===== src/rtl/l2_port_arbiter.sv =====
// Round-robin arbiter sharing the single L2 port between the L1 icache and dcache.
// The winner's address and write line are latched on grant, and the L2 response is routed back to that side only.
module l2_port_arbiter #(
  parameter int unsigned ADDR_WIDTH = 16,
  parameter int unsigned LINE_WIDTH = 128
) (
  input  logic                  clk,
  input  logic                  reset,
  input  logic                  i_read,
  input  logic [ADDR_WIDTH-1:0] i_address,
  output logic [LINE_WIDTH-1:0] i_rdata,
  output logic                  i_resp,
  input  logic                  d_read,
  input  logic                  d_write,
  input  logic [ADDR_WIDTH-1:0] d_address,
  input  logic [LINE_WIDTH-1:0] d_wdata,
  output logic [LINE_WIDTH-1:0] d_rdata,
  output logic                  d_resp,
  output logic                  l2_read,
  output logic                  l2_write,
  output logic [ADDR_WIDTH-1:0] l2_address,
  output logic [LINE_WIDTH-1:0] l2_wdata,
  input  logic [LINE_WIDTH-1:0] l2_rdata,
  input  logic                  l2_resp,
  output logic                  busy
);

  typedef enum logic [1:0] {IDLE, SERVE_I, SERVE_D, RECOVER} state_t;

  state_t                state, state_next;
  logic                  last_d;
  logic                  write_q;
  logic [ADDR_WIDTH-1:0] addr_q;
  logic [LINE_WIDTH-1:0] wdata_q;
  logic                  req_i, req_d;
  logic                  grant_i, grant_d;

  assign req_i = i_read;
  assign req_d = d_read | d_write;

  always_comb begin
    state_next = state;
    grant_i    = 1'b0;
    grant_d    = 1'b0;
    case (state)
      IDLE: begin
        // on a tie the side that did not win last time goes first
        if (req_i && (!req_d || last_d)) begin
          grant_i    = 1'b1;
          state_next = SERVE_I;
        end else if (req_d) begin
          grant_d    = 1'b1;
          state_next = SERVE_D;
        end
      end
      SERVE_I: if (l2_resp) state_next = RECOVER;
      SERVE_D: if (l2_resp) state_next = RECOVER;
      RECOVER: state_next = IDLE;
      default: state_next = IDLE;
    endcase
  end

  always_ff @(posedge clk) begin
    if (reset) begin
      state   <= IDLE;
      last_d  <= 1'b1;
      write_q <= 1'b0;
      addr_q  <= '0;
      wdata_q <= '0;
    end else begin
      state <= state_next;
      if (grant_i) begin
        addr_q  <= i_address;
        write_q <= 1'b0;
        last_d  <= 1'b0;
      end
      if (grant_d) begin
        addr_q  <= d_address;
        wdata_q <= d_wdata;
        write_q <= d_write;
        last_d  <= 1'b1;
      end
    end
  end

  // L2 strobes depend only on registered state, never on live requester inputs
  assign l2_read    = (state == SERVE_I) || ((state == SERVE_D) && !write_q);
  assign l2_write   = (state == SERVE_D) && write_q;
  assign l2_address = addr_q;
  assign l2_wdata   = wdata_q;

  assign i_rdata = l2_rdata;
  assign d_rdata = l2_rdata;
  assign i_resp  = (state == SERVE_I) && l2_resp;
  assign d_resp  = (state == SERVE_D) && l2_resp;
  assign busy    = (state != IDLE);

endmodule


===== config.mk =====
export PLATFORM = ihp-sg13g2
export DESIGN_NAME = l2_port_arbiter
export DESIGN_NICKNAME = d
export VERILOG_FILES = /design/src/rtl/l2_port_arbiter.sv
export SDC_FILE = /design/constraint.sdc
export NUM_CORES = 1
export LEC_CHECK = 0
export BUFFER_PORTS_ARGS = -buffer_cell sg13g2_buf_4
export CAP_MARGIN = 15
export CELL_PAD_IN_SITES_DETAIL_PLACEMENT = 1
export CELL_PAD_IN_SITES_GLOBAL_PLACEMENT = 1
export CORE_MARGIN = 25
export CORE_UTILIZATION = 30
export DETAILED_ROUTE_END_ITERATION = 7
export PLACE_DENSITY = 0.87
export SYNTH_ARGS = -nofsm -noshare
export SYNTH_HDL_FRONTEND = slang
export SYNTH_SLANG_ARGS = --single-unit

===== constraint.sdc =====
create_clock -name clk -period 2.3 [get_ports clk]
set_clock_uncertainty 0.2 [all_clocks]
set_input_delay 0.46 -clock clk [delete_from_list [all_inputs] [get_ports clk]]
set_output_delay 0.46 -clock clk [all_outputs]
set_load 0.05 [all_outputs]

== Yosys cells after proc, flatten, opt, wreduce, memory -nomap -nowiden ==
Index checks and enable logic that the tools add are counted.

* Register bits after elaboration: 148
* Latch bits: 0
* RAM bits: 0
* Bits in read-only memories: 0
* Input bits: 294
* Output and inout port bits: 405
* Memories: 0

* Add/subtract/negate cells: 0
* Multiply operators: 0
* Divide/modulo/power cells: 0
* $lt $le $gt $ge: 0
* Equality and inequality tests: 5
* Shift operators: 0
* Multiplexer cells: 13
* Bitwise operators: 1
* Reduce and logical (&&, ||, !) cells: 15

{| class="wikitable"
|+ Operators with widths
! kind !! count
|-
| 2-to-1 mux 16 bit || 2
|-
| 2-to-1 mux 1 bit || 7
|-
| 2-to-1 mux 2 bit || 3
|-
| one-hot mux 2 bit (3 select lines) || 1
|-
| logical AND 1 bit || 5
|-
| == test 2 bit, second input constant || 2
|-
| nonzero test 2 bit || 2
|-
| OR reduction 2 bit || 2
|-
| != test 3 bit, second input constant || 1
|-
| == test 2 x 1 -> 1 bit, second input constant || 1
|-
| zero test 1 bit || 2
|-
| zero test 2 bit || 1
|-
| logical OR 1 bit || 2
|-
| != test 2 x 1 -> 1 bit, second input constant || 1
|-
| AND reduction 2 bit || 1
|-
| bitwise OR 1 bit || 1
|}

== Depth between registers and ports, before layout ==
Gate-level depths: netlist (run 1).

* Word-level depth: 8
* Depth in mapped cells: 8
* Mapped depth without buffers: 4

== Worst setup path after synthesis (run 1) ==
OpenSTA, ideal clock, no wires.

* Path type: input -> register
* From: input port i_read
* To: register wdata_q[100] (netlist: l2_wdata[100])
* Library setup time: 0.128 ns
* Arrival time: 1.136 ns
* Setup slack: 0.835 ns
* Stages on the path: 8
* Cell sequence: buf_8 > and2_2 > nor4_2 > buf_8 > buf_16 > buf_16 > nand2_2 > a21oi_2

* Cells in the longest elaborated chain, start to end: 3

{| class="wikitable"
|+ Ends and longest elaborated chain
! element !! RTL line !! source
|-
| start: declaration || 9 || <nowiki>input logic i_read,</nowiki>
|-
| logical AND 1 bit || 48 || <nowiki>if (req_i && (!req_d || last_d)) begin</nowiki>
|-
| 2-to-1 mux 1 bit || 48 ||
|-
| 2-to-1 mux 1 bit || 45 || <nowiki>case (state)</nowiki>
|-
| end signal: assignment || 79 || <nowiki>wdata_q <= d_wdata;</nowiki>
|-
| end: declaration || 34 || <nowiki>logic [LINE_WIDTH-1:0] wdata_q;</nowiki>
|}

No other way between the ends.
A chain may end at the register's enable or synchronous reset.

== Worst setup path after layout (run 1) ==
* From: register state[0]
* To: output port busy

* Cells in the longest elaborated chain, start to end: 1

{| class="wikitable"
|+ Ends and longest elaborated chain
! element !! RTL line !! source
|-
| start: declaration || 30 || <nowiki>state_t state, state_next;</nowiki>
|-
| start signal: assignment || 71 || <nowiki>state <= state_next;</nowiki>
|-
| nonzero test 2 bit || 96 || <nowiki>assign busy = (state != IDLE);</nowiki>
|-
| end: declaration || 25 || <nowiki>output logic busy</nowiki>
|}

No other way between the ends.

==> flow_metrics.py, run 1 <==
metrics = {
    "status": {
        "outcome": "complete, but fails checks",
        "violations": "max-fanout violations",
    },
    "sta": {
        "setup_tns_ps": 0,
        "clock.fmax_mhz": 569.6,
        "max_slew.worst_pin.slew_ps": 307.1,
        "slew_headroom_pct": 87.75,
        "rsz0062_at_grt": "false",
        "slew_violations": 0,
        "finalWorstSetupSlack_ps": 544.4,
        "post-route-period-util_pct": 76.33,
        "setup_viol": 0,
        "finalCriticalPeriod_ps": 1756,
        "hold_viol": 0,
        "drv_fanout": 1,
    },
    "global_route": {
        "grt_overflow": 0,
        "grt_pass1_vias": 7666,
        "grt_pass1_wl_um": 63780,
        "grt_start_max_net_pins": 17,
        "track_usage_pct": 7.627,
        "antenna_found_initial": 0,
    },
    "place": {
        "dp_cells": 1196,
        "dp_slack_ps": 432.1,
        "gp_congestion": 0.6053,
        "placed_cell_area_mm2": 0.01856,
        "io_buffers": 314,
        "dp_hpwl_um": 37790,
    },
    "cts": {
        "cts_tree": "built",
        "cts_root_buffer": "buf_8",
        "insertion_delay_ps": 360,
        "cts_buffer_depth": 3,
        "cts_hold_buf": 0,
        "cts_buffers": 49,
        "h-tree-depth": 5,
        "cts_sinks": 148,
        "clk_pin_slew_ps": 30,
        "postCtsSetupBuffers": 0,
        "post_cts_resized": 0,
    },
    "critical_path": {
        "endpoint": "busy",
        "cp_num_cells": 4,
        "critical_path.slowest_cell": "dfrbpq_1",
        "crit_path_max_incr_delay_ps": 250,
        "path_buf_inv": 3,
        "endpoint_kind": "primary output",
        "reg2reg_from": "last_d$_SDFFE_PP1P_",
        "critPathArrivalTime_ps": 1100,
        "rr_endpoint": "l2_wdata[47]$_SDFFE_PP0P_",
        "r2r_cells": 7,
        "required_ps": 1640,
        "cp_top_family": "buffers and inverters",
        "critPathLaunchType": "register",
        "crit_type": "reg -> out",
        "cp-startpoint": "state[0]$_SDFFE_PP0P_",
        "crit_fanout": 8,
        "regToRegSetupSlack_ps": 730,
        "path_cells": "nor2_2 > buf_1 > inv_1 > buf_4",
    },
    "logic_synthesis": {
        "syn_inst": 961,
        "ys.warnings.count": 1,
        "ys_types": 27,
        "yosysSeqAreaShare_pct": 47.70,
        "synth_largest_area_cell": "dfrbpq_1",
        "ys_ff_latch": 148,
        "synth_top_area_share_pct": 47.70,
        "synth_common_cells": "buf_1, nand2_1, dfrbpq_1",
        "syn_avg_cell_area_um2": 15.82,
        "synthTopCellsByArea": "dfrbpq_1, buf_1, nand2_1",
        "yosysMostFrequentCell": "buf_1",
        "synth_area_mm2": 0.01520,
        "synth-main-ff-cell": "dfrbpq_1",
    },
    "floorplanning": {
        "coreArea_mm2": 0.05010,
        "die_h_um": 275.1,
        "io_pins": 699,
        "fp.dieW_um": 275.1,
        "rows": 59,
        "nWellTaps": 0,
        "start_util_pct": 30.34,
        "dieArea_mm2": 0.07568,
    },
    "finish": {
        "design_area_mm2": 0.02013,
        "antenna_cells": 0,
        "num-fill-cells": 3463,
        "drive_gt1_share_pct": 43.99,
        "fin_cells": 1257,
        "fin_nets": 1541,
        "utilization_pct": 40.18,
        "syn_to_final_growth_pct": 32.42,
    },
    "routing": {
        "first_pass_iters": 4,
        "routed_wl_um": 44510,
        "drc": 0,
        "wire_per_inst_um": 35.41,
        "ant_nets": 0,
        "vias": 6658,
        "first_iter_violations": 285,
        "via_per_inst": 5.297,
    },
    "worst_hold_path": {
        "hp-class": "in -> reg",
    },
    "power": {
        "power_density_mw_per_mm2": 420.9,
        "p_leak_nw": 1926,
        "ir_drop_uv": 6240,
    },
    "flow_run": {
        "cap_viol_max_count": 0,
    },
}
-- power breakdown --
part	internal [mW]	switching [mW]
combinational	0.598	0.942
sequential	3.79	0.0917
clock	2.08	0.967
-- worst min path at each step --
stage	start	endpoint	slack [ps]	cells past startpoint
2_1_floorplan	write_q$_SDFFE_PP0P_	write_q$_SDFFE_PP0P_	90	2
3_3_place_gp	l2_wdata[9]$_SDFFE_PP0P_	l2_wdata[9]$_SDFFE_PP0P_	90	2
3_5_place_dp	l2_wdata[115]$_SDFFE_PP0P_	l2_wdata[115]$_SDFFE_PP0P_	90	2
4_1_cts	d_wdata[80]	l2_wdata[80]$_SDFFE_PP0P_	20	3
5_1_grt	d_wdata[83]	l2_wdata[83]$_SDFFE_PP0P_	20	3
6_report	d_wdata[80]	l2_wdata[80]$_SDFFE_PP0P_	60	3
-- state kept, by name, summed over array words and instances, names as in the netlist --
name        count
write_q         1
state           2
l2_address     16
last_d          1
l2_wdata      128
-- layout make-up --
cell class / instances / area, um^2 / area share [%]
repair buffers: 405 / 5383 / 26.74
inverters: 20 / 108.9 / 0.5408
multi-input cells: 475 / 4743 / 23.56
clock buffers: 49 / 1504 / 7.473
tie cells: 148 / 1074 / 5.336
clock inverters: 12 / 65.32 / 0.3245
flip-flops and latches: 148 / 7250 / 36.02
-- cell families (layout without fill, tap and decap cells) --
kind of cell           after synthesis  in the layout  share of synthesized area (%)
flip-flops                         148            148                          47.70
AND/OR/NAND/NOR                    294            294                          16.89
AO/OA/AOI/OAI                      181            181                          14.31
other                                1            148                        0.04774
buffers and inverters              337            486                          21.06
-- worst reg2reg max path, stage by stage, from the launching register on --
cell,delay [ps]
dfrbpq_1,220
and2_2,120
nor4_2,250
buf_8,180
buf_8,100
buf_1,190
nand2_2,100
a21oi_2,70
-- stage by stage --
step | total power [mW] | hold slack [ps]
floorplan | 5.411 | 93.00
global placement | 5.428 | 89.26
detailed placement | 5.471 | 92.68
CTS | 8.556 | 23.53
global route | 8.805 | 22.20
finish | 8.473 | 58.29
-- placed cells by master, fill, tap and decap left out, drive strengths merged --
cell type	n
o21ai	17
a21o	1
a221oi	16
buf	454
inv	32
or4	1
a22oi	1
and3	16
nor4	1
nand3b	1
dfrbpq	148
nor2b	2
a21oi	146
and2	4
or2	1
nor3	2
nor2	7
tiehi	148
nand2	259
-- layer usage --
metal | GRT usage (%) | routed length [um] | vias up | part of all wire (%)
Metal1 | - | - | 3388 | -
Metal2 | 16.31 | 21420 | 3153 | 48
Metal5 | 0.2975 | 481 | - | 1.1
Metal3 | 13.67 | 21930 | 97 | 49
Metal4 | 0.4451 | 672 | 20 | 1.5
Note: power is estimated with default switching activity, not from simulation.
==> run 2: changes to the inputs <==
- clock period: 2.3 -> 1.79 ns (I/O delays scaled with it)
==> flow_metrics.py, run 2 (same netlist as run 1, synthesis figures left out) <==
metrics = {
    "cts": {
        "clk_pin_slew_ps": 30,
        "post_cts_resized": 0,
        "h-tree-depth": 5,
        "insertion_delay_ps": 360,
        "cts_root_buffer": "buf_8",
        "cts_buffer_depth": 3,
        "cts_sinks": 148,
        "cts_buffers": 49,
        "cts_tree": "built",
    },
    "place": {
        "dp_hpwl_um": 38250,
        "gp_congestion": 0.6100,
        "placed_cell_area_mm2": 0.01874,
        "io_buffers": 314,
    },
    "sta": {
        "setup_tns_ps": 0,
        "hold_viol": 0,
        "finalCriticalPeriod_ps": 1733,
        "slew_violations": 0,
        "rsz0062_at_grt": "false",
        "setup_viol": 0,
        "clock.fmax_mhz": 576.9,
        "slew_headroom_pct": 89.04,
        "post-route-period-util_pct": 96.83,
        "drv_fanout": 1,
        "fin_hold_ws_ps": 73.64,
        "max_slew.worst_pin.slew_ps": 274.8,
    },
    "flow_run": {
        "cap_viol_max_count": 0,
    },
    "routing": {
        "via_per_inst": 5.443,
        "first_pass_iters": 4,
        "ant_nets": 0,
        "first_iter_violations": 334,
        "wire_per_inst_um": 37.59,
        "drc": 0,
        "routed_wl_um": 53150,
        "vias": 7697,
    },
    "finish": {
        "fin_nets": 1698,
        "design_area_mm2": 0.02269,
        "drive_gt1_share_pct": 39.18,
        "antenna_cells": 0,
        "layout_commonest_cell": "buf_4",
        "final_cell_mix": "buf_4, nand2_1, dfrbpq_1, tiehi, dlygate4sd3_1",
        "largest_register_ffs": 128,
        "syn_to_final_growth_pct": 49.26,
    },
    "critical_path": {
        "cp_common_cell": "buf_4",
        "r2r_cells": 6,
        "crit_fanout": 8,
        "endpoint_kind": "register",
        "critPathArrivalTime_ps": 1760,
        "path_cells": "dlygate4sd3_1 > buf_4 > nor2_2 > or4_1 > buf_4 > buf_1 > nand2_1 > a21oi_1",
        "critPathLaunchType": "input pin",
        "critical_path.slowest_cell": "dlygate4sd3_1",
        "crit_path_max_incr_delay_ps": 360,
        "required_ps": 1820,
        "crit_type": "in -> reg",
    },
    "global_route": {
        "grt_start_max_net_pins": 17,
        "track_usage_pct": 9.040,
        "grt_overflow": 0,
        "antenna_found_initial": 0,
        "grt_pass1_wl_um": 75430,
        "grt_pass1_vias": 8703,
    },
    "floorplanning": {
        "nWellTaps": 0,
        "dieArea_mm2": 0.07568,
        "fp.dieW_um": 275.1,
        "coreArea_mm2": 0.05010,
        "die_h_um": 275.1,
        "rows": 59,
        "io_pins": 699,
        "start_util_pct": 30.34,
    },
    "status": {
        "outcome": "complete, but fails checks",
        "violations": "max-fanout violations",
    },
    "worst_hold_path": {
        "hold_depth": 4,
        "hp-class": "in -> reg",
    },
    "power": {
        "ir_drop_uv": 7536,
        "p_leak_nw": 1799,
        "power_density_mw_per_mm2": 495.2,
    },
}
-- run 2: worst max-delay path, delay by kind of cell --
kind	cells	cell delay, ps
buf+inv	4	800
compound gates	1	110
simple gates	3	480
-- run 2: layer usage --
metal   GRT usage (%)  vias to the layer above  routed length, um
Metal1              -                     3714                  -
Metal5         0.2975                        -                480
Metal4         0.5240                       20               1072
Metal3          14.44                      165              23580
Metal2          21.64                     3798              28020
-- run 2: where the power goes --
part           total [mW]  internal, mW  switching, mW
Sequential           5.01          4.88          0.131
Combinational        2.29         0.971           1.32
Clock                3.94          2.67           1.26
Total                11.2          8.52           2.72
-- run 2: per-stage QoR --
| stage | utilization, % | instances | power [mW] | worst slack (ps) |
|---|---|---|---|---|
| floorplan | - | 1108 | 6.953 | 427.3 |
| global placement | 37.39 | 1205 | 7.013 | 174.9 |
| detailed placement | 37.41 | 1207 | 7.070 | 71.48 |
| CTS | 45.27 | 1413 | 11.26 | 87.12 |
| global route | 45.29 | 1414 | 11.63 | 7.763 |
| finish | 45.29 | 1414 | 11.23 | 56.67 |
-- run 2: cell type report --
class,count,area [um^2]
tie cells,148,1074
inverters,20,108.9
multi-input cells,475,4743
flip-flops and latches,148,7250
repair buffers,562,7943
clock buffers,49,1504
clock inverters,12,65.32
fillers,3349,27410
-- run 2: final timing paths --
check	from	endpoint	slack, ps
worst max register to register	last_d$_SDFFE_PP1P_	l2_address[12]$_SDFFE_PP0P_	230
worst min-delay path	l2_resp	state[1]$_SDFFE_PP0P_	70
worst min register to register	l2_wdata[32]$_SDFFE_PP0P_	l2_wdata[32]$_SDFFE_PP0P_	100
worst max-delay path	d_write	l2_wdata[17]$_SDFFE_PP0P_	60
-- run 2: timing repair --
action / in CTS / in global routing
setup endpoints to repair: 0 / 2
endpoints found under the hold margin: 145 / 0
setup buffers: 0 / 1
hold buffers: 145 / 0
==> run 3: changes to the inputs <==
--- a/config.mk
+++ b/config.mk
@@ -13,5 +13,6 @@
 export CORE_UTILIZATION = 30
 export DETAILED_ROUTE_END_ITERATION = 7
-export PLACE_DENSITY = 0.87
+export PLACE_DENSITY = 0.78
+export RECOVER_POWER = 25
 export SYNTH_ARGS = -nofsm -noshare
 export SYNTH_HDL_FRONTEND = slang
==> constraint.sdc (replaced) <==
create_clock -name clk -period 1.79 [get_ports clk]
set_clock_uncertainty 0.2 [all_clocks]
set_input_delay 0.2685 -clock clk [delete_from_list [all_inputs] [get_ports clk]]
set_output_delay 0.2685 -clock clk [all_outputs]
set_load 0.05 [all_outputs]
==> flow_metrics.py, run 3 (same netlist as run 1, synthesis figures left out) <==
metrics = {
    "routing": {
        "routed-wl-metal3_um": 22200,
        "wire_per_inst_um": 34.44,
        "vias": 7386,
        "wl_metal2_um": 25420,
        "routed_wl_um": 48800,
        "drc": 0,
        "via_per_inst": 5.212,
        "ant_nets": 0,
        "first_iter_violations": 319,
        "routed.top_layer": "Metal5",
        "route.metal4.wl_um": 884,
        "first_pass_iters": 4,
    },
    "power": {
        "ir_drop_uv": 17610,
        "p_int_mw": 8.557,
        "p_switching_mw": 2.653,
        "power_frac_seq_pct": 44.6,
        "power_density_mw_per_mm2": 489.7,
        "p_sw_share_pct": 23.66,
        "combPwrFrac_pct": 20.4,
        "p_leak_nw": 1794,
        "p_clk_share_pct": 35.0,
    },
    "critical_path": {
        "crit_type": "reg -> reg",
        "critPathLaunchType": "register",
        "critPathArrivalTime_ps": 1730,
        "reg2reg_from": "last_d$_SDFFE_PP1P_",
        "cp-startpoint": "last_d$_SDFFE_PP1P_",
        "regToRegSetupSlack_ps": 100,
        "endpoint": "l2_wdata[72]$_SDFFE_PP0P_",
        "rr_endpoint": "l2_wdata[72]$_SDFFE_PP0P_",
        "required_ps": 1830,
        "crit_fanout": 8,
        "endpoint_kind": "register",
        "r2r_cells": 9,
    },
    "cts": {
        "cts_buffer_depth": 3,
        "insertion_delay_ps": 370,
        "h-tree-depth": 5,
        "cts_buffers": 49,
        "cts_sinks": 148,
        "clk_pin_slew_ps": 30,
        "cts_tree": "built",
        "cts_root_buffer": "buf_8",
    },
    "floorplanning": {
        "rows": 59,
        "fp.dieW_um": 275.1,
        "start_util_pct": 30.34,
        "nWellTaps": 0,
        "die_h_um": 275.1,
        "coreArea_mm2": 0.05010,
        "dieArea_mm2": 0.07568,
        "io_pins": 699,
    },
    "global_route": {
        "grt_pass1_wl_um": 70250,
        "grt_start_max_net_pins": 17,
        "antenna_found_initial": 0,
        "grt_overflow": 0,
        "track_usage_pct": 8.294,
        "grt_pass1_vias": 8489,
    },
    "flow_run": {
        "cap_viol_max_count": 0,
    },
    "place": {
        "io_buffers": 314,
        "dp_hpwl_um": 36610,
        "dp_cells": 1199,
        "gp_congestion": 0.5976,
    },
    "sta": {
        "clock.fmax_mhz": 592.8,
        "setup_tns_ps": 0,
        "rsz0062_at_grt": "false",
        "max_slew.worst_pin.slew_ps": 278.9,
        "hold_viol": 0,
        "drv_fanout": 1,
        "setup_viol": 0,
        "finalCriticalPeriod_ps": 1687,
        "slew_violations": 0,
        "post-route-period-util_pct": 94.24,
        "slew_headroom_pct": 88.88,
    },
    "finish": {
        "num-fill-cells": 3331,
        "largest_register_ffs": 128,
        "syn_to_final_growth_pct": 50.61,
        "fin_cells": 1417,
        "fin_nets": 1701,
        "drive_gt1_share_pct": 40.16,
        "utilization_pct": 45.70,
        "final_cell_mix": "buf_4, nand2_1, dlygate4sd3_1",
        "antenna_cells": 0,
        "layout_commonest_cell": "buf_4",
    },
    "worst_hold_path": {
        "hp-class": "in -> reg",
        "hold_depth": 3,
    },
    "status": {
        "violations": "max-fanout violations",
        "outcome": "complete, but fails checks",
    },
}
run 3: changes by cell type in the layout (fill, tap and decap cells not counted), sizes merged:
cell,before,now
buf,466,458
dlygate4sd3,145,156
run 3: power by group through the flow:
stage | registers [mW] | clock network [mW] | logic (mW)
floorplan | 5.46 | 0 | 1.49
global placement | 5.02 | 0 | 2.00
detailed placement | 5.03 | 0 | 2.04
CTS | 5.00 | 4.02 | 2.27
global route | 5.02 | 4.18 | 2.44
finish | 5.00 | 3.93 | 2.29
run 3: repair_timing:
action	in CTS	in global routing
resized for setup	0	1
endpoints found under the hold margin	147	0
hold buffers	156	0
endpoints found under the setup margin	0	5
setup buffers	0	1
run 3: worst min-delay path by stage:
stage,startpoint,endpoint,slack (ps)
finish,reset,l2_wdata[46]$_SDFFE_PP0P_,0.2
global route,i_address[15],l2_address[15]$_SDFFE_PP0P_,8
CTS,i_address[4],l2_address[4]$_SDFFE_PP0P_,0.003
detailed placement,l2_wdata[26]$_SDFFE_PP0P_,l2_wdata[26]$_SDFFE_PP0P_,90
global placement,l2_wdata[2]$_SDFFE_PP0P_,l2_wdata[2]$_SDFFE_PP0P_,90
floorplan,write_q$_SDFFE_PP0P_,write_q$_SDFFE_PP0P_,90
run 3: metal layers:
| metal | global-route usage, % | vias to the layer above |
|---|---|---|
| Metal1 | - | 3715 |
| Metal2 | 19.57 | 3513 |
| Metal3 | 13.61 | 145 |
| Metal4 | 0.4226 | 13 |
| Metal5 | 0.1803 | - |
run 3: layout make-up:
cell class	instances	area, um^2	area share [%]
tie cells	148	1074	4.692
flip-flops and latches	148	7252	31.68
clock buffers	49	1504	6.570
repair buffers	565	8147	35.58
clock inverters	12	65.32	0.2853
inverters	20	108.9	0.4755
multi-input cells	475	4743	20.72
run 3: through the flow:
stage               power (mW)  worst slack [ps]  area (um^2)  hold slack [ps]
floorplan                6.953             516.8        16270            93.00
global placement         7.027             199.8        18760            87.57
detailed placement       7.070             134.7        18770            93.57
CTS                      11.29             28.55        22880         0.002776
global route             11.64            0.3126        22890            8.133
finish                   11.21             103.2        22890           0.1733
run 3: worst max-delay path: stages, from the launching register on:
cell and delay (ps):
dfrbpq_2 190, and2_2 100, nor4_2 130, buf_2 140, buf_16 100, buf_8 90
buf_4 120, nand2_2 60, a21oi_2 60, dlygate4sd3_1 370
